`src/rtl/truth_table_sequencer.sv`:
```
// Truth-table sequencer: sweeps every input vector of a small combinational
// block in binary order, holds each vector for DWELL cycles, and samples the
// block output at the end of the dwell. Each sample is compared against the
// golden table, and the results are kept until the next start or reset.
module truth_table_sequencer #(
    parameter int                         N_INPUTS = 4,
    parameter int                         DWELL    = 10,
    parameter logic [(1<<N_INPUTS)-1:0]   EXPECTED = 16'h6996
) (
    input  logic                      clk,
    input  logic                      rst_n,
    input  logic                      start,
    input  logic                      f_in,
    output logic [N_INPUTS-1:0]       vec,
    output logic                      busy,
    output logic                      done,
    output logic                      pass,
    output logic [N_INPUTS:0]         err_count,
    output logic                      first_err_valid,
    output logic [N_INPUTS-1:0]       first_err_idx,
    output logic [(1<<N_INPUTS)-1:0]  captured
);

    localparam int                  V          = 1 << N_INPUTS;
    localparam int                  CW         = (DWELL > 1) ? $clog2(DWELL) : 1;
    localparam logic [CW-1:0]       CNT_RELOAD = CW'(DWELL - 1);
    localparam logic [N_INPUTS-1:0] LAST_IDX   = N_INPUTS'(V - 1);
    localparam logic [N_INPUTS:0]   ERR_MAX    = (N_INPUTS + 1)'(V);
    localparam logic [N_INPUTS:0]   ERR_ONE    = (N_INPUTS + 1)'(1);

    typedef enum logic [1:0] {
        IDLE  = 2'd0,
        APPLY = 2'd1,
        DONE  = 2'd2
    } state_t;

    state_t               state;
    state_t               state_next;
    logic [N_INPUTS-1:0]  idx;
    logic [CW-1:0]        cnt;
    logic                 sample;
    logic                 last;
    logic                 launch;
    logic                 mismatch;

    // Sample edge is the final cycle of the dwell; launch is a start honoured outside APPLY.
    always_comb begin
        sample   = (state == APPLY) && (cnt == '0);
        last     = (idx == LAST_IDX);
        launch   = start && (state != APPLY);
        mismatch = (f_in != EXPECTED[idx]);
    end

    // State register.
    always_ff @(posedge clk or negedge rst_n) begin
        if (!rst_n) begin
            state <= IDLE;
        end else begin
            state <= state_next;
        end
    end

    // Next-state decode.
    always_comb begin
        state_next = state;
        case (state)
            IDLE:    if (start) state_next = APPLY;
            APPLY:   if (sample && last) state_next = DONE;
            DONE:    if (start) state_next = APPLY;
            default: state_next = IDLE;
        endcase
    end

    // Index / dwell counter: a launch restarts at vector 0; each sample edge advances.
    always_ff @(posedge clk or negedge rst_n) begin
        if (!rst_n) begin
            idx <= '0;
            cnt <= '0;
        end else if (launch) begin
            idx <= '0;
            cnt <= CNT_RELOAD;
        end else if (state == APPLY) begin
            if (cnt != '0) begin
                cnt <= cnt - 1'b1;
            end else if (!last) begin
                idx <= idx + 1'b1;
                cnt <= CNT_RELOAD;
            end
        end
    end

    // Result capture: cleared on launch, updated only on sample edges, held otherwise.
    always_ff @(posedge clk or negedge rst_n) begin
        if (!rst_n) begin
            captured        <= '0;
            err_count       <= '0;
            first_err_valid <= 1'b0;
            first_err_idx   <= '0;
        end else if (launch) begin
            captured        <= '0;
            err_count       <= '0;
            first_err_valid <= 1'b0;
            first_err_idx   <= '0;
        end else if (sample) begin
            captured[idx] <= f_in;
            if (mismatch) begin
                if (err_count != ERR_MAX) begin
                    err_count <= err_count + ERR_ONE;
                end
                if (!first_err_valid) begin
                    first_err_valid <= 1'b1;
                    first_err_idx   <= idx;
                end
            end
        end
    end

    // Outputs decoded from state and the registered index.
    always_comb begin
        vec  = idx;
        busy = (state == APPLY);
        done = (state == DONE);
        pass = (state == DONE) && (err_count == '0);
    end

endmodule

```
`config.mk`:
```
export PLATFORM = asap7
export DESIGN_NAME = truth_table_sequencer
export DESIGN_NICKNAME = d
export VERILOG_FILES = /design/src/rtl/truth_table_sequencer.sv
export SDC_FILE = /design/constraint.sdc
export NUM_CORES = 1
export LEC_CHECK = 0
export BUFFER_PORTS_ARGS = -buffer_cell BUFx2_ASAP7_75t_R
export CAP_MARGIN = 25
export CORE_MARGIN = 2
export CORE_UTILIZATION = 57
export CORNER = TC
export CTS_BUF_LIST = BUFx16f_ASAP7_75t_R
export DETAILED_ROUTE_END_ITERATION = 6
export PLACE_DENSITY = 0.86
export SKIP_CTS_REPAIR_TIMING = 1
export SYNTH_ARGS = -nofsm -noshare
export SYNTH_HDL_FRONTEND = slang
export SYNTH_SLANG_ARGS = --single-unit
export TNS_END_PERCENT = 1
```
`constraint.sdc`:
```
# times in ps, capacitances in fF
create_clock -name clk -period 348 [get_ports clk]
set_clock_uncertainty 10 [all_clocks]
set_input_delay 17.4 -clock clk [delete_from_list [all_inputs] [get_ports clk]]
set_output_delay 17.4 -clock clk [all_outputs]
set_load 0.5 [all_outputs]
```
`asap7_excerpts/config.mk`:
```
# Excerpt of asap7/config.mk
# A value set with ?= is a default, which the design's own settings replace.
export DONT_USE_CELLS          = *x1p*_ASAP7* *xp*_ASAP7*
export DONT_USE_CELLS          += SDF* ICG*
export IO_PLACER_H             ?= M4
export IO_PLACER_V             ?= M5
export PLACE_DENSITY ?= 0.60
export MIN_ROUTING_LAYER       ?= M2
export MIN_CLK_ROUTING_LAYER   ?= M4
export MAX_ROUTING_LAYER       ?= M7
```
`asap7_excerpts/tech.lef`:
```
# Excerpt of asap7/lef/asap7_tech_1x_201209.lef
LAYER M2
  TYPE ROUTING ;
  DIRECTION HORIZONTAL ;
  WIDTH 0.018 ;
  PITCH 0.045 0.036 ;
END M2
LAYER M3
  TYPE ROUTING ;
  DIRECTION VERTICAL ;
  PITCH 0.036 ;
  WIDTH 0.018 ;
END M3
LAYER M4
  TYPE ROUTING ;
  DIRECTION HORIZONTAL ;
  PITCH 0.048 ;
  WIDTH 0.024 ;
END M4
LAYER M5
  TYPE ROUTING ;
  DIRECTION VERTICAL ;
  PITCH 0.048 ;
  WIDTH 0.024 ;
END M5
LAYER M6
  TYPE ROUTING ;
  DIRECTION HORIZONTAL ;
  PITCH 0.064 ;
  WIDTH 0.032 ;
END M6
LAYER M7
  TYPE ROUTING ;
  DIRECTION VERTICAL ;
  PITCH 0.064 ;
  WIDTH 0.032 ;
  TYPE ROUTING ;
  DIRECTION VERTICAL ;
END M7
# Excerpt of asap7/lef/asap7sc7p5t_28_R_1x_220121a.lef
SITE asap7sc7p5t
  CLASS CORE ;
  SIZE 0.054 BY 0.270 ;
END asap7sc7p5t
```
`asap7_excerpts/setRC.tcl`:
```
# Excerpt of asap7/setRC.tcl
# Resistance in kohm and capacitance in fF, per um of wire. Final timing uses extracted values instead.
set_layer_rc -layer M2 -resistance 4.62311E-02 -capacitance 1.84542E-01
set_layer_rc -layer M3 -resistance 3.63251E-02 -capacitance 1.53955E-01
set_layer_rc -layer M4 -resistance 2.03083E-02 -capacitance 1.89434E-01
set_layer_rc -layer M5 -resistance 1.93005E-02 -capacitance 1.71593E-01
set_layer_rc -layer M6 -resistance 1.18619E-02 -capacitance 1.76146E-01
set_layer_rc -layer M7 -resistance 1.25311E-02 -capacitance 1.47030E-01
set_wire_rc -signal -resistance 3.23151E-02 -capacitance 1.73323E-01
set_wire_rc -clock -resistance 5.13971E-02 -capacitance 1.44549E-01
```
`asap7_excerpts/cells.lib`:
```
/* Parts of the Liberty data used for synthesis and timing (excerpt, values as in the source). It
   holds, for a selection of cell families, the type with the most total area after synthesis of run
   1. Some cells of the worst setup path after layout of run 1 are included. Delay tables are given
   for some arcs of that path, cut to the rows and columns near its slews and loads. All files have
   the units and conditions of the first. Everything else is left out. */
/* asap7/lib/NLDM/asap7sc7p5t_INVBUF_RVT_TT_nldm_220122.lib.gz */
library (asap7sc7p5t_INVBUF_RVT_TT_nldm_211120) {
  delay_model : table_lookup;
  capacitive_load_unit (1,ff);
  leakage_power_unit : "1pW";
  time_unit : "1ps";
  voltage_unit : "1V";
  nom_temperature : 25;
  nom_voltage : 0.7;
  operating_conditions (PVT_0P7V_25C) {
    process : 1;
    temperature : 25;
    voltage : 0.7;
  }
  lu_table_template (delay_template_7x7_x1) {
    variable_1 : input_net_transition;
    variable_2 : total_output_net_capacitance;
  }
  cell (BUFx3_ASAP7_75t_R) {
    area : 0.08748;
    pin (Y) {
      direction : output;
      function : "A";
      timing () {
        related_pin : "A";
        timing_sense : positive_unate;
        timing_type : combinational;
        cell_rise (delay_template_7x7_x1) {
          index_1 ("40, 80, 160");
          index_2 ("2.88, 5.76, 11.52, 23.04");
          values ( \
            "28.069, 32.3295, 40.228, 55.5787", \
            "35.2581, 39.5581, 47.4627, 62.842", \
            "44.8229, 49.3642, 57.2867, 72.6131" \
          );
        }
      }
    }
    pin (A) {
      direction : input;
      capacitance : 0.62959;
    }
  }
  cell (INVx1_ASAP7_75t_R) {
    area : 0.04374;
    leakage_power () {
      value : 51.1588;
    }
    pin (Y) {
      direction : output;
      function : "!A";
    }
    pin (A) {
      direction : input;
      capacitance : 0.619928;
    }
  }
}
/* asap7/lib/NLDM/asap7sc7p5t_OA_RVT_TT_nldm_211120.lib.gz */
library (asap7sc7p5t_OA_RVT_TT_nldm_211120) {
  lu_table_template (delay_template_7x7_x1) {
    variable_1 : input_net_transition;
    variable_2 : total_output_net_capacitance;
  }
  cell (OA211x2_ASAP7_75t_R) {
    area : 0.11664;
    leakage_power () {
      value : 158.446;
    }
    pin (Y) {
      direction : output;
      function : "(A1 * B * C) + (A2 * B * C)";
      timing () {
        related_pin : "A2";
        timing_sense : positive_unate;
        timing_type : combinational;
        cell_rise (delay_template_7x7_x1) {
          index_1 ("20, 40");
          index_2 ("1.44, 2.88, 5.76");
          values ( \
            "29.9906, 34.1595, 41.0495", \
            "35.6082, 39.7212, 46.6285" \
          );
        }
      }
    }
    pin (A1) {
      direction : input;
      capacitance : 0.488092;
    }
    pin (A2) {
      direction : input;
      capacitance : 0.516908;
    }
    pin (B) {
      direction : input;
      capacitance : 0.393812;
    }
    pin (C) {
      direction : input;
      capacitance : 0.404454;
    }
  }
}
/* asap7/lib/NLDM/asap7sc7p5t_SEQ_RVT_TT_nldm_220123.lib */
library (asap7sc7p5t_SEQ_RVT_TT_nldm_220123) {
  lu_table_template (delay_template_7x7) {
    variable_1 : input_net_transition;
    variable_2 : total_output_net_capacitance;
  }
  cell (DFFASRHQNx1_ASAP7_75t_R) {
    area : 0.37908;
    leakage_power () {
      value : 288.555;
    }
    pin (QN) {
      direction : output;
      function : "IQN";
      timing () {
        related_pin : "CLK";
        timing_sense : non_unate;
        timing_type : rising_edge;
        cell_rise (delay_template_7x7) {
          index_1 ("10, 20");
          index_2 ("2.88, 5.76");
          values ( \
            "66.7304, 80.8384", \
            "70.0939, 84.197" \
          );
        }
      }
    }
    pin (CLK) {
      direction : input;
      capacitance : 0.462899;
    }
    pin (D) {
      direction : input;
      capacitance : 0.561679;
    }
    pin (RESETN) {
      direction : input;
      capacitance : 0.73979;
    }
    pin (SETN) {
      direction : input;
      capacitance : 1.07945;
    }
    ff (IQN,IQNN) {
      clear : "!SETN";
      clocked_on : "CLK";
      next_state : "!D";
      preset : "!RESETN";
    }
  }
}
/* asap7/lib/NLDM/asap7sc7p5t_SIMPLE_RVT_TT_nldm_211120.lib.gz */
library (asap7sc7p5t_SIMPLE_RVT_TT_nldm_211120) {
  lu_table_template (delay_template_7x7_x1) {
    variable_1 : input_net_transition;
    variable_2 : total_output_net_capacitance;
  }
  cell (AND3x1_ASAP7_75t_R) {
    area : 0.08748;
    pin (Y) {
      direction : output;
      function : "(A * B * C)";
      timing () {
        related_pin : "B";
        timing_sense : positive_unate;
        timing_type : combinational;
        cell_rise (delay_template_7x7_x1) {
          index_1 ("10, 20, 40, 80");
          index_2 ("1.44, 2.88, 5.76");
          values ( \
            "27.8392, 34.2918, 46.1185", \
            "30.0796, 36.5231, 48.3377", \
            "34.1009, 40.6426, 52.5282", \
            "39.9638, 46.6283, 58.6928" \
          );
        }
      }
      timing () {
        related_pin : "C";
        timing_sense : positive_unate;
        timing_type : combinational;
        cell_rise (delay_template_7x7_x1) {
          index_1 ("20, 40");
          index_2 ("2.88, 5.76, 11.52, 23.04");
          values ( \
            "36.2138, 48.0218, 70.8849, 116.319", \
            "39.3041, 51.1692, 74.0579, 119.489" \
          );
        }
      }
    }
    pin (A) {
      direction : input;
      capacitance : 0.589755;
    }
    pin (B) {
      direction : input;
      capacitance : 0.553015;
    }
    pin (C) {
      direction : input;
      capacitance : 0.55229;
    }
  }
  cell (AND4x1_ASAP7_75t_R) {
    area : 0.10206;
    pin (Y) {
      direction : output;
      function : "(A * B * C * D)";
      timing () {
        related_pin : "A";
        timing_sense : positive_unate;
        timing_type : combinational;
        cell_rise (delay_template_7x7_x1) {
          index_1 ("20, 40, 80");
          index_2 ("1.44, 2.88, 5.76");
          values ( \
            "34.3027, 41.2806, 53.5437", \
            "39.5415, 46.5247, 58.8428", \
            "46.7576, 53.8977, 66.5194" \
          );
        }
      }
    }
    pin (A) {
      direction : input;
      capacitance : 0.59462;
    }
    pin (B) {
      direction : input;
      capacitance : 0.552521;
    }
    pin (C) {
      direction : input;
      capacitance : 0.549304;
    }
    pin (D) {
      direction : input;
      capacitance : 0.567779;
    }
  }
}
```
# Word-level counts from Yosys, hierarchy flattened
# Memory sizes are Yosys's and may differ from the RTL's.
# Index checks and enable logic that the tools add are counted.
[totals]
inputBits = 4
reg_bits = 36
memories = 1
wordCells = 73
rom_bits = 16
[mem_list]
columns = ["memory", "depth", "word_bits", "read_ports", "rd_ports_with_merged_regs", "wr", "line", "text"]
rows = [
  ["(no name shown)", 16, 1, 1, 0, 0, "51", "mismatch = (f_in != EXPECTED[idx]);"],
]
[op_classes]
magnitude_cmp = 2
n_addsub = 3
eq_ne = 12
n_mux = 28
n_reduce_logical = 20
[ops]
columns = ["cell", "count"]
rows = [
  ["4-bit two-way mux", 12],
  ["16-bit two-way mux", 2],
  ["5-bit two-way mux", 4],
  ["16-bit bitwise mux", 1],
  ["2-bit by 1-bit inequality test with 1-bit output (second input constant)", 5],
  ["3-bit AND reduction", 3],
  ["2-bit nonzero test", 4],
  ["2-bit AND reduction", 3],
  ["5-bit by 1-bit adder with 5-bit output (second input constant)", 1],
  ["1-bit logical AND", 5],
  ["5-bit logical NOT", 1],
  ["4-bit by 5-bit less-than comparator with 1-bit output (second input constant)", 1],
  ["1-bit two-way mux", 5],
  ["5-bit inequality test (second input constant)", 1],
  ["4-bit by 1-bit adder with 4-bit output (second input constant)", 1],
  ["1-bit demux with 4-bit select", 1],
  ["4-bit equality test (second input constant)", 1],
  ["4-bit by 1-bit greater-or-equal comparator with 1-bit output (second input constant)", 1],
  ["4-bit logical NOT", 1],
  ["2-bit two-way mux", 2],
  ["2-bit case mux with 2 select lines", 1],
  ["4-bit nonzero test", 1],
  ["4-bit by 1-bit subtractor with 4-bit output (second input constant)", 1],
  ["3-bit by 1-bit inequality test with 1-bit output (second input constant)", 1],
  ["other kinds (6)", 6],
]

# Depth between registers and ports, before layout
# Gate-level depths: netlist of run 1.
[depth]
ltp_word = 7
ltp_mapped = 7
mapped_depth_nobuf = 6

# Worst setup path after synthesis of run 1
# No wires, ideal clock.
[synth_timing]
kind = "register to register"
start = "reg cnt[2]"
end = "reg first_err_idx[0]"
path_stages_with_launch = 7
path_slack_ps = 78.5
required_ps = 318.4
period_less_slack_ps = 269.5
arrival_ps = 239.9
path_buffers = 2
path_cell_list = "DFFASRHQNx1 > AND4x1 > AND3x1 > BUFx6f > BUFx6f > AND3x1 > OA211x2"
[synth_via]
elab_chain_len = 4
[synth_lines]
columns = ["item", "line", "text"]
rows = [
  ["start, declared", "40", "logic [CW-1:0] cnt;"],
  ["start signal, assigned", "84", "cnt <= cnt - 1'b1;"],
  ["4-bit logical NOT", "48", "sample = (state == APPLY) && (cnt == '0);"],
  ["1-bit logical AND", "48", ""],
  ["2-bit nonzero test (no line)", "n/a", ""],
  ["3-bit AND reduction (no line)", "n/a", ""],
  ["end signal, assigned", "112", "first_err_idx <= idx;"],
  ["end, declared", "20", "output logic [N_INPUTS-1:0] first_err_idx,"],
]
# Every way passes these cells.
# A chain may end at the register's enable or synchronous reset.

# Final worst setup path of run 1
[layout_timing]
start = "reg cnt[2]"
end = "reg first_err_idx[1]"
# The elaborated chain is that of the path after synthesis.

# The excerpt's cells in the synthesized netlist of run 1
[synth_cell_usage]
columns = ["cell_type", "count", "total_area_um2"]
rows = [
  ["DFFASRHQNx1", 36, 13.647],
  ["OA211x2", 22, 2.566],
  ["INVx1", 34, 1.487],
  ["AND4x1", 7, 0.714],
  ["AND3x1", 8, 0.700],
  ["BUFx3", 2, 0.175],
  ["types not in the excerpt (25)", 104, 10.775],
  ["all cells", 213, 30.064],
]

# Slew, load and delay along the final worst setup path of run 1
# Loads are pin plus wire capacitance. Wire resistance can move a delay away from a plain table lookup.
[layout_path_start]
kind = "register to register"
launch_clk_at_ps = 39.8
[layout_arcs]
columns = ["cell_type", "arc", "edge_in_out", "input_wire_delay_ps", "input_slew_ps", "fanout", "load_cap_fF", "arc_delay_ps"]
rows = [
  ["DFFASRHQNx1", "CLK -> QN", "rise -> rise", 0.0, 10.1, 4, 3.73, 70.9],
  ["AND4x1", "A -> Y", "rise -> rise", 0.2, 47.6, 2, 1.91, 43.1],
  ["AND3x1", "C -> Y", "rise -> rise", 0.2, 25.8, 11, 8.92, 60.7],
  ["BUFx3", "A -> Y", "rise -> rise", 1.5, 87.2, 9, 6.22, 40.6],
  ["AND3x1", "B -> Y", "rise -> rise", 0.8, 25.1, 4, 2.65, 36.4],
  ["OA211x2", "A2 -> Y", "rise -> rise", 0.4, 29.9, 1, 1.02, 31.5],
]
[layout_path_end]
arrival_ps = 326.3
required_ps = 358.8
path_slack_ps = 32.6

==> reports/metrics.sh, run 1 <==
RUN_STATUS='finished, violations left'
VIOLATIONS='negative hold slack'
DRT-PASS1-ITER-COUNT=4
WORST_PATH_MAX_DELAY_CELL='DFFASRHQNx1_ASAP7_75t_R'
DRIVE_ABOVE_1_SHARE_PCT=33.9
SYNTH.CELL_AREA_UM2=30.1
SYNTHFLOPTYPE='DFFASRHQNx1_ASAP7_75t_R'
SYNTH.LIB_CELLS_USED.DISTINCT=31
CRIT_PATH_START_KIND='flip-flop'
WORST_SETUP_PATH_END_KIND='flip-flop'
CTS_TREE='done'
DRC=0
FIRST_GLOBAL_VIAS=2011
SETUP_REPAIR_AFTER_GLOBAL_ROUTING_MISSED_ITS_MARGIN='false'
CLOCK_SINK_COUNT=36
SYNTH_ADDER_AREA_SHARE_PCT=0
DATA_REQUIRED_TIME_AT_THE_WORST_ENDPOINT_PS=359
PERIOD_SHARE_PCT=90.6
FIRST_ITER_VIOLATIONS=33
CTS-ROOT-BUF='BUFx16f_ASAP7_75t_R'
SETUP_VIOL_COUNT_FINAL=0
CELL_INTERNAL_PWR_uW=344
CLOCK_INPUT_TRANSITION_AT_THE_SEQUENTIAL_CELLS_OF_THE_WORST_SETUP_AND_HOLD_PATHS_PS=10
COMBINATIONAL_FRACTION_OF_DESIGN_POWER_PCT=42.3
YOSYSSEQAREASHARE_PCT=45.4
TOTAL_SWITCHING_POWER_uW=198
NETSWITCHINGFRACTION_PCT=36.6
ANTENNADIODECOUNT=0
COMPOUND_CELL_AREA_SHARE_OF_THE_YOSYS_NETLIST_PCT=17.3
WORST_PIN_SLEW_PS=156
POWER.CLOCK.FRACTION_PCT=27.9
SYNTHDOMINANTAREACELLTYPE='DFFASRHQNx1_ASAP7_75t_R'
SYNTHESIZED_INSTANCE_COUNT=213
REG2REGPATHDEPTH=5
SYNTHESIS.YOSYS.WARNINGS=1
SLEW_HEADROOM_PCT=51.2
WL_M3_UM=296
P_TOTAL_uW=543
TIMING_MAX_TRANSITION_VIOLATIONS_FINAL=0
PLACEMENT.IO_BUFFERS=36
MAX-CLOCK-PATH-BUFFERS=2
DIE_W_UM=11.3
DETAIL-ROUTE-ANTENNA-NETS=0
CHIPHEIGHT_UM=11.3
TIMING.CRITICAL_PATH.BUF_INV=1
TIMING.FMAX_MHz=3170
MAIN_COMBINATIONAL_CELL_FAMILY_BY_AREA_AFTER_SYNTHESIS='simple AND/OR/NAND/NOR gates'
CP_MAX_FO=11
HIGHEST_IR_DROP_SEEN_ON_VDD_V=0.00423
TIMING.HOLD.WORST.CLASS='in2reg'
WORSTSKEWPAIRLATENCY_PS=40
RRSETUPSLACK_PS=33
SEQ_POWER_SHARE_PCT=29.8
WORSTPATHARRIVAL_PS=326
NETLIST_TOP_CELLS_AREA='DFFASRHQNx1_ASAP7_75t_R (45%), OA211x2_ASAP7_75t_R (8.5%), INVx1_ASAP7_75t_R (4.9%)'
CRITICAL_PATH.CELL_CHAIN='AND4x1 > AND3x1 > BUFx3 > AND3x1 > OA211x2'
WORST-SETUP-PATH-TYPE='reg2reg'
GLOBAL_ROUTE.OVERFLOW_TOTAL=0
ROUTE.LAYER.M2.WL_UM=204
VIAS_PER_CELL=6.68
DP.FINAL_HPWL_UM=456
FIRST_PASS_GRT_WIRE_LENGTH_UM=975
LAYOUT_MIN_CYCLE_TIME_PS=315
HTREEDEPTH=2
WIRE_PER_INST_UM=1.78
POSTROUTEWIRELENGTH_UM=607
FIN_SETUP_TNS_PS=0
VIA_COUNT=2279
GPL.FINAL_WEIGHTED_CONGESTION=0.548
SYNTH.AVG_CELL_AREA_UM2=0.141
TOTAL_LEAKAGE_POWER_nW=28.4
SYNTH_SEQ_CELLS=36
GLOBAL_ROUTE.USAGE.TOTAL_PCT=6.01
YOSYSTOPAREACELLSHARE_PCT=45.4
ROUTED-WL-M4_UM=80
ASYNC_RESET_FF_SHARE_PCT=100
POWER_DENSITY_nW_PER_UM2=14600
NUMBER_OF_LOGIC_STAGES_ON_THE_CRITICAL_PATH_INCLUDING_BUFFERING=5
CORE_REGION_AREA_UM2=50.4
CORE.ROWCOUNT=26
HOLD_VIOLATIONS=1
FINAL.HOLD.WORST_SLACK_PS=-0.431
AREA_ADDED_BETWEEN_SYNTHESIS_AND_FINISH_PCT=23.7
CRITPATHMOSTFREQUENTCELL='AND3x1_ASAP7_75t_R'
POST_SYNTH_AND_OR_NAND_NOR_AREA_FRACTION_PCT=25.0
DESIGN.DIE.AREA_UM2=127
SYNTH_XOR_XNOR_AREA_SHARE_PCT=3.25
START_UTIL_PCT=59.6
GRT_MAX_DEGREE=37
DELAY_HEAVIEST_FAMILY_CP='simple AND/OR/NAND/NOR gates'
MAXCAPVIOLCOUNT=0
WHS_PATH_DEPTH=2
TRITONCTS.NUM_BUFFERS=5
IOS=37
NUMBER_OF_NETS_IN_THE_LAYOUT=292
CRITICAL-PATH-MAX-STAGE-DELAY_PS=71
layer usage:
| metal | vias up | share of wire [%] | global-route usage (%) |
|---|---|---|---|
| M7 | - | 0 | 0 |
| M1 | 848 | - | - |
| M2 | 1213 | 34 | 12.8 |
| M4 | 26 | 13 | 2.73 |
| M5 | 0 | 4.4 | 2.04 |
| M3 | 192 | 49 | 11.8 |
| M6 | 0 | 0 | 0 |
path summary, 6_finish.rpt:
path                              from               end
max                             cnt[2]  first_err_idx[1]
min                              start          state[0]
max reg2reg                     cnt[2]  first_err_idx[1]
min reg2reg                captured[0]       captured[0]
max in group asynchronous        rst_n       captured[0]
min in group asynchronous        rst_n       captured[6]
final cells by class:
type | instances | area (um2)
Multi-Input combinational cell | 127 | 13.7
Sequential cell | 36 | 13.6
Fill cell | 249 | 13.2
Timing Repair Buffer | 44 | 3.31
Inverter | 38 | 1.72
Clock buffer | 5 | 1.60
Tie cell | 36 | 1.57
Tap cell | 52 | 1.52
Clock inverter | 3 | 0.146
power by group through the flow:
stage	sequential [mW]	clock, mW	combinational, mW
finish	0.162	0.151	0.230
global route	0.163	0.156	0.241
CTS	0.161	0.151	0.229
detailed placement	0.163	0	0.228
global placement	0.162	0	0.227
floorplan	0.160	0	0.182
per-stage QoR:
stage	hold slack, ps	std cells	util (%)	cell area, um2	setup WS (ps)
2_1_floorplan	-13.8	248	-	31.6	78.5
3_3_place_gp	39.0	332	70.2	35.4	43.6
3_5_place_dp	39.3	332	70.2	35.4	36.4
4_1_cts	-3.36	340	73.6	37.1	37.2
5_1_grt	0.125	341	73.8	37.2	26.2
6_report	-0.431	341	73.8	37.2	32.6
cells in the mapped netlist, drive strengths merged (2+ instances only):
library cell  instances
AND5                  4
AO21                 12
OR3                   7
AOI21                 4
AND3                 10
XNOR2                 4
OR4                   9
NOR2                  6
OA211                22
OR5                   4
XOR2                  2
NAND2                14
AOI211                3
AND4                  7
INV                  38
AND2                 12
OAI21                 2
DFFASRHQN            36
BUF                  11
sequential cells by signal (all words and copies together) (netlist names):
register,count
state,2
first_err_valid,1
first_err_idx,4
err_count,5
cnt,4
vec,4
captured,16
logic make-up (layout without fill, tap and decap cells):
kind of cell           Yosys count  after routing
AO/OA/AOI/OAI                   46             46
XOR/XNOR                         6              6
buffers and inverters           49             90
flip-flops                      36             36
other                            1             36
AND/OR/NAND/NOR                 75             75
cell usage in the layout, fill, tap and decap left out, drive strengths merged:
cell       synthesis  final
DFFASRHQN         36     36
XOR2               2      2
OR2                1      1
OA211             22     22
OR5                4      4
BUF               11     49
OAI21              2      2
AO22               1      1
AOI211             3      3
TIEHI              1     36
OR4                9      9
NAND3              1      1
AND4               7      7
XNOR2              4      4
OA21               1      1
AO21              12     12
AO32               1      1
INV               38     41
AND2              12     12
OR3                7      7
AOI21              4      4
NOR2               6      6
AND3              10     10
NAND2             14     14
AND5               4      4
worst register-to-register path, stage by stage (launching register included):
cell	delay [ps]
DFFASRHQNx1_ASAP7_75t_R	71
AND4x1_ASAP7_75t_R	43
AND3x1_ASAP7_75t_R	61
BUFx3_ASAP7_75t_R	42
AND3x1_ASAP7_75t_R	37
OA211x2_ASAP7_75t_R	32
No activity file was read; power rests on OpenSTA's default activity.
==> inputs of run 2 (changes only) <==
--- a/config.mk
+++ b/config.mk
@@ -7,6 +7,7 @@
 export LEC_CHECK = 0
 export BUFFER_PORTS_ARGS = -buffer_cell BUFx2_ASAP7_75t_R
 export CAP_MARGIN = 25
+export CORE_ASPECT_RATIO = 2
 export CORE_MARGIN = 2
 export CORE_UTILIZATION = 57
 export CORNER = TC
==> reports/metrics.sh, run 2 (synthesis results as in run 1) <==
CTS-ROOT-BUF='BUFx16f_ASAP7_75t_R'
FILLERINSTANCES=251  # +0.80%
PLACEMENT.IO_BUFFERS=36  # unchanged
MAX-CLOCK-PATH-BUFFERS=2  # unchanged
MAXCAPVIOLCOUNT=0  # unchanged
COMBINATIONAL_FRACTION_OF_DESIGN_POWER_PCT=42.7  # +0.4 points
DPL_WORST_SLACK_PS=37.5  # +1.14 ps
CLOCK_SINK_COUNT=36  # unchanged
VIA_COUNT=2356  # +3.4%
POWER_DENSITY_nW_PER_UM2=14400  # -1.6%
GLOBAL_ROUTE.USAGE.TOTAL_PCT=6.21  # +0.20 points
PERIOD_SHARE_PCT=89.9  # -0.79 points
GPL.FINAL_WEIGHTED_CONGESTION=0.554  # +1.2%
LAYOUT_MIN_CYCLE_TIME_PS=313  # -2.75 ps
AREA_ADDED_BETWEEN_SYNTHESIS_AND_FINISH_PCT=26.1
REG.LARGEST.LIST='captured x16, err_count x5'
SETUP_VIOL_COUNT_FINAL=0  # unchanged
WORST_SETUP_PATH_END_KIND='flip-flop'
TIMING_MAX_TRANSITION_VIOLATIONS_FINAL=0  # unchanged
NUMBER_OF_NETS_IN_THE_LAYOUT=293  # +0.34%
GLOBAL_ROUTE.USAGE.M2_PCT=10.8  # -2.0 points
DRC=0  # unchanged
WORSTPATHARRIVAL_PS=324  # -3 ps
DIE_W_UM=9.14  # -19%
MAX_REG_FLOPS=16  # unchanged
REGMOSTFLOPS='captured'
ROUTE.LAYER.M2.WL_UM=190  # -6.9%
FIRST_ITER_VIOLATIONS=69  # +110%
SEQ_POWER_SHARE_PCT=29.7  # about the same
RUN_STATUS='finished clean'
START_UTIL_PCT=59.3  # -0.34 points
TIMING.FMAX_MHz=3200  # +0.88%
HTREEDEPTH=2  # unchanged
VIAS_PER_CELL=6.47  # -3.2%
ANTENNADIODECOUNT=0  # unchanged
DESIGN.DIE.AREA_UM2=130  # +2.8%
WIRE_PER_INST_UM=1.84  # +3.4%
CORE_REGION_AREA_UM2=50.7  # +0.58%
TOTAL_SWITCHING_POWER_uW=200  # +0.62%
NETSWITCHINGFRACTION_PCT=36.7  # +0.13 points
CHIPHEIGHT_UM=14.3  # +27%
FIN_SETUP_TNS_PS=0  # unchanged
FIRST_GLOBAL_VIAS=2206  # +9.7%
WL_M3_UM=388  # +31%
CRIT_PATH_START_KIND='flip-flop'
DRIVE_ABOVE_1_SHARE_PCT=34.1  # +0.23 points
TRITONCTS.NUM_BUFFERS=5  # unchanged
SETUP_REPAIR_AFTER_GLOBAL_ROUTING_MISSED_ITS_MARGIN='false'
SLEW_HEADROOM_PCT=48.3  # -2.8 points
GRT_BUSIEST_LAYER='M3'
GRT_MAX_DEGREE=37  # unchanged
GLOBALROUTEM3UTIL_PCT=14.3  # +2.6 points
HIGHEST_IR_DROP_SEEN_ON_VDD_V=0.00719  # +70%
HOLD_VIOLATIONS=0  # -1
CORE.ROWCOUNT=37  # +42%
DETAIL-ROUTE-ANTENNA-NETS=0  # unchanged
ROUTED-WL-M4_UM=73  # -8.8%
DRT-PASS1-ITER-COUNT=4  # unchanged
CTS_TREE='done'
WORST_SLACK_PS=35.3  # +2.75 ps
GLOBAL_ROUTE.OVERFLOW_TOTAL=0  # unchanged
CP_MAX_FO=11  # unchanged
FIRST_PASS_GRT_WIRE_LENGTH_MM=1.08  # +11%
POWER.CLOCK.FRACTION_PCT=27.6  # -0.3 points
MOST_FREQUENT_STANDARD_CELL_IN_THE_LAYOUT_EXCLUDING_FILL_AND_TAP_CELLS='BUFx2_ASAP7_75t_R'
DATA_REQUIRED_TIME_AT_THE_WORST_ENDPOINT_PS=359  # about the same
TIMING.HOLD.WORST.CLASS='in2async'
LAYOUT_COMMON_CELLS='BUFx2_ASAP7_75t_R (38), INVx1_ASAP7_75t_R (36), DFFASRHQNx1_ASAP7_75t_R (36), TIEHIx1_ASAP7_75t_R (36), OA211x2_ASAP7_75t_R (22)'
WORSTSKEWPAIRLATENCY_PS=40  # about the same
IOS=37  # unchanged
CLOCK_INPUT_TRANSITION_AT_THE_SEQUENTIAL_CELLS_OF_THE_WORST_SETUP_AND_HOLD_PATHS_PS=10  # about the same
POSTROUTEWIRELENGTH_UM=670  # +10%
TOTAL_LEAKAGE_POWER_nW=28.5  # +0.24%
FINAL.HOLD.WORST_SLACK_PS=8.80  # +9.23 ps
GRT.M4_USAGE_PCT=2.72  # -0.0046 points
WORST-SETUP-PATH-TYPE='reg2reg'
CELL_INTERNAL_PWR_uW=344  # about the same
DP.FINAL_HPWL_UM=496  # +8.8%
WORST_PIN_SLEW_PS=165  # +9.10 ps
-- run 2: cell count changes in the layout (fill, tap and decap cells not counted), sizes merged --
cell  delta
BUF      +1
-- run 2: critical path, cell delays in order (launching register included) --
cell                     delay, ps
DFFASRHQNx1_ASAP7_75t_R         71
AND4x1_ASAP7_75t_R              44
AND3x1_ASAP7_75t_R              60
BUFx3_ASAP7_75t_R               40
AND3x1_ASAP7_75t_R              37
OA211x2_ASAP7_75t_R             31
-- run 2: power groups by stage --
stage | logic [mW] | registers [mW] | clock network (mW)
after floorplan | 0.182 | 0.160 | 0
after global placement | 0.226 | 0.162 | 0
after detailed placement | 0.229 | 0.163 | 0
after CTS | 0.231 | 0.161 | 0.151
after global routing | 0.242 | 0.164 | 0.156
final | 0.232 | 0.161 | 0.150
-- run 2: metal layers --
layer / share of wire, % / vias to the layer above
M7: 0 / -
M6: 0 / 0
M5: 2.5 / 0
M4: 11 / 32
M3: 58 / 179
M2: 28 / 1294
M1: - / 851
-- run 2: area by class of cell --
class / instances / area [um2] / share of cell area, %
clock buffer: 5 / 1.60 / 4.23
sequential: 36 / 13.6 / 36.0
tap: 74 / 2.16 / 5.69
inverter: 38 / 1.72 / 4.54
tie: 36 / 1.57 / 4.15
timing repair buffer: 45 / 3.38 / 8.92
multi-input combinational: 127 / 13.7 / 36.1
clock inverter: 3 / 0.146 / 0.385
-- run 2: final timing paths --
check	startpoint	end	slack (ps)	depth (start not counted)
worst max-delay path	cnt[2]	first_err_idx[0]	35	5
worst min-delay path	rst_n	cnt[1]	9	2
worst max register to register	cnt[2]	first_err_idx[0]	35	5
worst min register to register	err_count[2]	err_count[2]	59	1
max in group asynchronous	rst_n	err_count[4]	282	2
min in group clk	start	state[0]	18	3
-- run 2: stage by stage --
stage | cell area [um2] | power, mW | util, % | cells
after detailed placement | 36.0 | 0.392 | 71.0 | 354
after global placement | 36.0 | 0.388 | 71.0 | 354
after CTS | 37.8 | 0.544 | 74.5 | 362
after global routing | 37.9 | 0.562 | 74.8 | 364
after floorplan | 31.6 | 0.342 | - | 248
final | 37.9 | 0.544 | 74.8 | 364
==> inputs of run 3 (changes only) <==
--- a/config.mk
+++ b/config.mk
@@ -8,10 +8,11 @@
 export BUFFER_PORTS_ARGS = -buffer_cell BUFx2_ASAP7_75t_R
 export CAP_MARGIN = 25
 export CORE_ASPECT_RATIO = 2
-export CORE_MARGIN = 2
+export CORE_MARGIN = 0.75
 export CORE_UTILIZATION = 57
 export CORNER = TC
 export CTS_BUF_LIST = BUFx16f_ASAP7_75t_R
+export CTS_CLUSTER_DIAMETER = 5
 export DETAILED_ROUTE_END_ITERATION = 6
 export PLACE_DENSITY = 0.86
 export SKIP_CTS_REPAIR_TIMING = 1
==> reports/metrics.sh, run 3 (synthesis results as in run 1) <==
GLOBAL_ROUTE.USAGE.TOTAL_PCT=10.3  # +4.1 points
WORSTPATHARRIVAL_PS=308  # -16 ps
MAX-CLOCK-PATH-BUFFERS=2  # unchanged
ANTENNADIODECOUNT=0  # unchanged
CORE.ROWCOUNT=37  # unchanged
SETUP_REPAIR_AFTER_GLOBAL_ROUTING_MISSED_ITS_MARGIN='false'
REGMOSTFLOPS='captured'
HOLD_VIOLATIONS=0  # unchanged
TIMING.RR.START='cnt[2]'
GLOBAL_ROUTE.USAGE.M2_PCT=19.7  # +9.0 points
GPL.FINAL_WEIGHTED_CONGESTION=0.545  # -1.7%
LAYOUT_MIN_CYCLE_TIME_PS=296  # -16.2 ps
MULTIINPUTGATEAREA_UM2=13.7  # unchanged
PERIOD_SHARE_PCT=85.2  # -4.7 points
HTREEDEPTH=2  # unchanged
ROUTED-WL-M4_UM=49  # -33%
REG2REGPATHDEPTH=6  # +1
DPL_WORST_SLACK_PS=57.4  # +19.9 ps
POSTROUTEWIRELENGTH_UM=611  # -8.8%
WORST_PIN_SLEW_PS=161  # -4.69 ps
MAXCAPVIOLCOUNT=0  # unchanged
MAX_REG_FLOPS=16  # unchanged
GRT.M4_USAGE_PCT=3.23  # +0.51 points
SETUP_VIOL_COUNT_FINAL=0  # unchanged
GRT_BUSIEST_LAYER='M3'
NUMBER_OF_NETS_IN_THE_LAYOUT=293  # unchanged
TIMING.FMAX_MHz=3370  # +5.5%
ROUTE.LAYER.M2.WL_UM=188  # -1.1%
SEQUENTIAL_CELL_AREA_UM2=13.6  # unchanged
POWER_DENSITY_nW_PER_UM2=14400  # about the same
WORSTSKEWPAIRLATENCY_PS=40  # about the same
CORE_REGION_AREA_UM2=50.7  # unchanged
FIRST_GLOBAL_VIAS=2157  # -2.2%
GLOBALROUTEM3UTIL_PCT=23.1  # +8.7 points
LAYOUT.CORE_UTILIZATION_PCT=74.8  # unchanged
WORST_SETUP_PATH_END_KIND='flip-flop'
WL_M3_UM=348  # -10%
FILLERINSTANCES=268  # +6.8%
FIRST_ITER_VIOLATIONS=79  # +14%
WORST_SLACK_PS=51.5  # +16.2 ps
DESIGN.DIE.AREA_UM2=78.1  # -40%
START_UTIL_PCT=59.3  # unchanged
CLOCK_INPUT_TRANSITION_AT_THE_SEQUENTIAL_CELLS_OF_THE_WORST_SETUP_AND_HOLD_PATHS_PS=11  # about the same
REG.LARGEST.LIST='captured x16, err_count x5'
TIMING.HOLD.WORST.CLASS='in2async'
DP.FINAL_HPWL_UM=447  # -9.9%
VIAS_PER_CELL=6.29  # -2.8%
FIRST_PASS_GRT_WIRE_LENGTH_UM=995  # -7.7%
WORST-SETUP-PATH-TYPE='reg2reg'
CTS_TREE='done'
PLACEMENT.IO_BUFFERS=36  # unchanged
SLEW_HEADROOM_PCT=49.8  # +1.5 points
TOTAL_LEAKAGE_POWER_nW=28.5  # unchanged
GLOBAL_ROUTE.OVERFLOW_TOTAL=0  # unchanged
CTS-ROOT-BUF='BUFx16f_ASAP7_75t_R'
DIE_W_UM=6.64  # -27%
FIN_SETUP_TNS_PS=0  # unchanged
IOS=37  # unchanged
TRITONCTS.NUM_BUFFERS=5  # unchanged
CP_MAX_FO=19  # +8
MOST_FREQUENT_STANDARD_CELL_IN_THE_LAYOUT_EXCLUDING_FILL_AND_TAP_CELLS='BUFx2_ASAP7_75t_R'
HIGHEST_IR_DROP_SEEN_ON_VDD_V=0.00841  # +17%
CRIT_PATH_START_KIND='flip-flop'
VIA_COUNT=2290  # -2.8%
CLOCK_SINK_COUNT=36  # unchanged
CHIPHEIGHT_UM=11.8  # -18%
TIMING_MAX_TRANSITION_VIOLATIONS_FINAL=0  # unchanged
DRT-PASS1-ITER-COUNT=2  # -2
DATA_REQUIRED_TIME_AT_THE_WORST_ENDPOINT_PS=359  # about the same
RUN_STATUS='finished clean'
AREA_ADDED_BETWEEN_SYNTHESIS_AND_FINISH_PCT=26.1  # unchanged
WIRE_PER_INST_UM=1.68  # -8.8%
DETAIL-ROUTE-ANTENNA-NETS=0  # unchanged
REGTOREGENDPOINT='captured[2]'
RRSETUPSLACK_PS=52  # +16 ps
DRC=0  # unchanged
DRIVE_ABOVE_1_SHARE_PCT=34.1  # unchanged
LAYOUT_COMMON_CELLS='BUFx2_ASAP7_75t_R (38), INVx1_ASAP7_75t_R (36), DFFASRHQNx1_ASAP7_75t_R (36), TIEHIx1_ASAP7_75t_R (36), OA211x2_ASAP7_75t_R (22)'
GRT_MAX_DEGREE=37  # unchanged
==> run 3: cell counts in the layout (fill, tap and decap cells not counted) <==
Identical to the previous run, type by type.
==> run 3: through the flow <==
stage | hold slack (ps) | power, mW | cell area, um2 | std cells
6_report | 7.50 | 0.544 | 37.9 | 364
5_1_grt | 11.2 | 0.560 | 37.9 | 364
4_1_cts | -2.92 | 0.542 | 37.8 | 362
3_5_place_dp | 40.6 | 0.390 | 36.0 | 354
3_3_place_gp | 40.4 | 0.386 | 36.0 | 354
2_1_floorplan | -13.8 | 0.342 | 31.6 | 248
==> run 3: how the worst max path moves through the flow <==
stage | end | cells after the start | slack [ps] | start
2_1_floorplan | first_err_idx[0] | 6 | 79 | cnt[2]
3_3_place_gp | captured[2] | 6 | 62 | cnt[2]
3_5_place_dp | captured[2] | 6 | 57 | cnt[2]
4_1_cts | captured[2] | 6 | 55 | cnt[2]
5_1_grt | captured[2] | 6 | 47 | cnt[2]
6_report | captured[2] | 6 | 52 | cnt[2]
==> run 3: worst max-delay path, stage by stage, from the launching register on <==
cell                     delay, ps
DFFASRHQNx1_ASAP7_75t_R         72
AND4x1_ASAP7_75t_R              44
AND3x1_ASAP7_75t_R              27
BUFx3_ASAP7_75t_R               36
AND2x2_ASAP7_75t_R              35
AND3x1_ASAP7_75t_R              26
OA211x2_ASAP7_75t_R             25
==> run 3: cell type report <==
cell class	count	share of cell area (%)
timing repair buffer	45	8.92
clock buffer	5	4.23
tie	36	4.15
clock inverter	3	0.385
inverter	38	4.54
multi-input combinational	127	36.1
tap	74	5.69
sequential	36	36.0
==> run 3: report_power, final <==
part,switching [mW],internal [mW]
clock network,0.0515,0.101
logic,0.121,0.108
registers,0.0270,0.136
total,0.200,0.344
==> run 3: per-layer routing <==
metal / share of wire, % / vias up
M1: - / 850
M3: 57 / 156
M2: 31 / 1256
M5: 3.9 / 0
M6: 0 / 0
M7: 0 / -
M4: 8.0 / 28
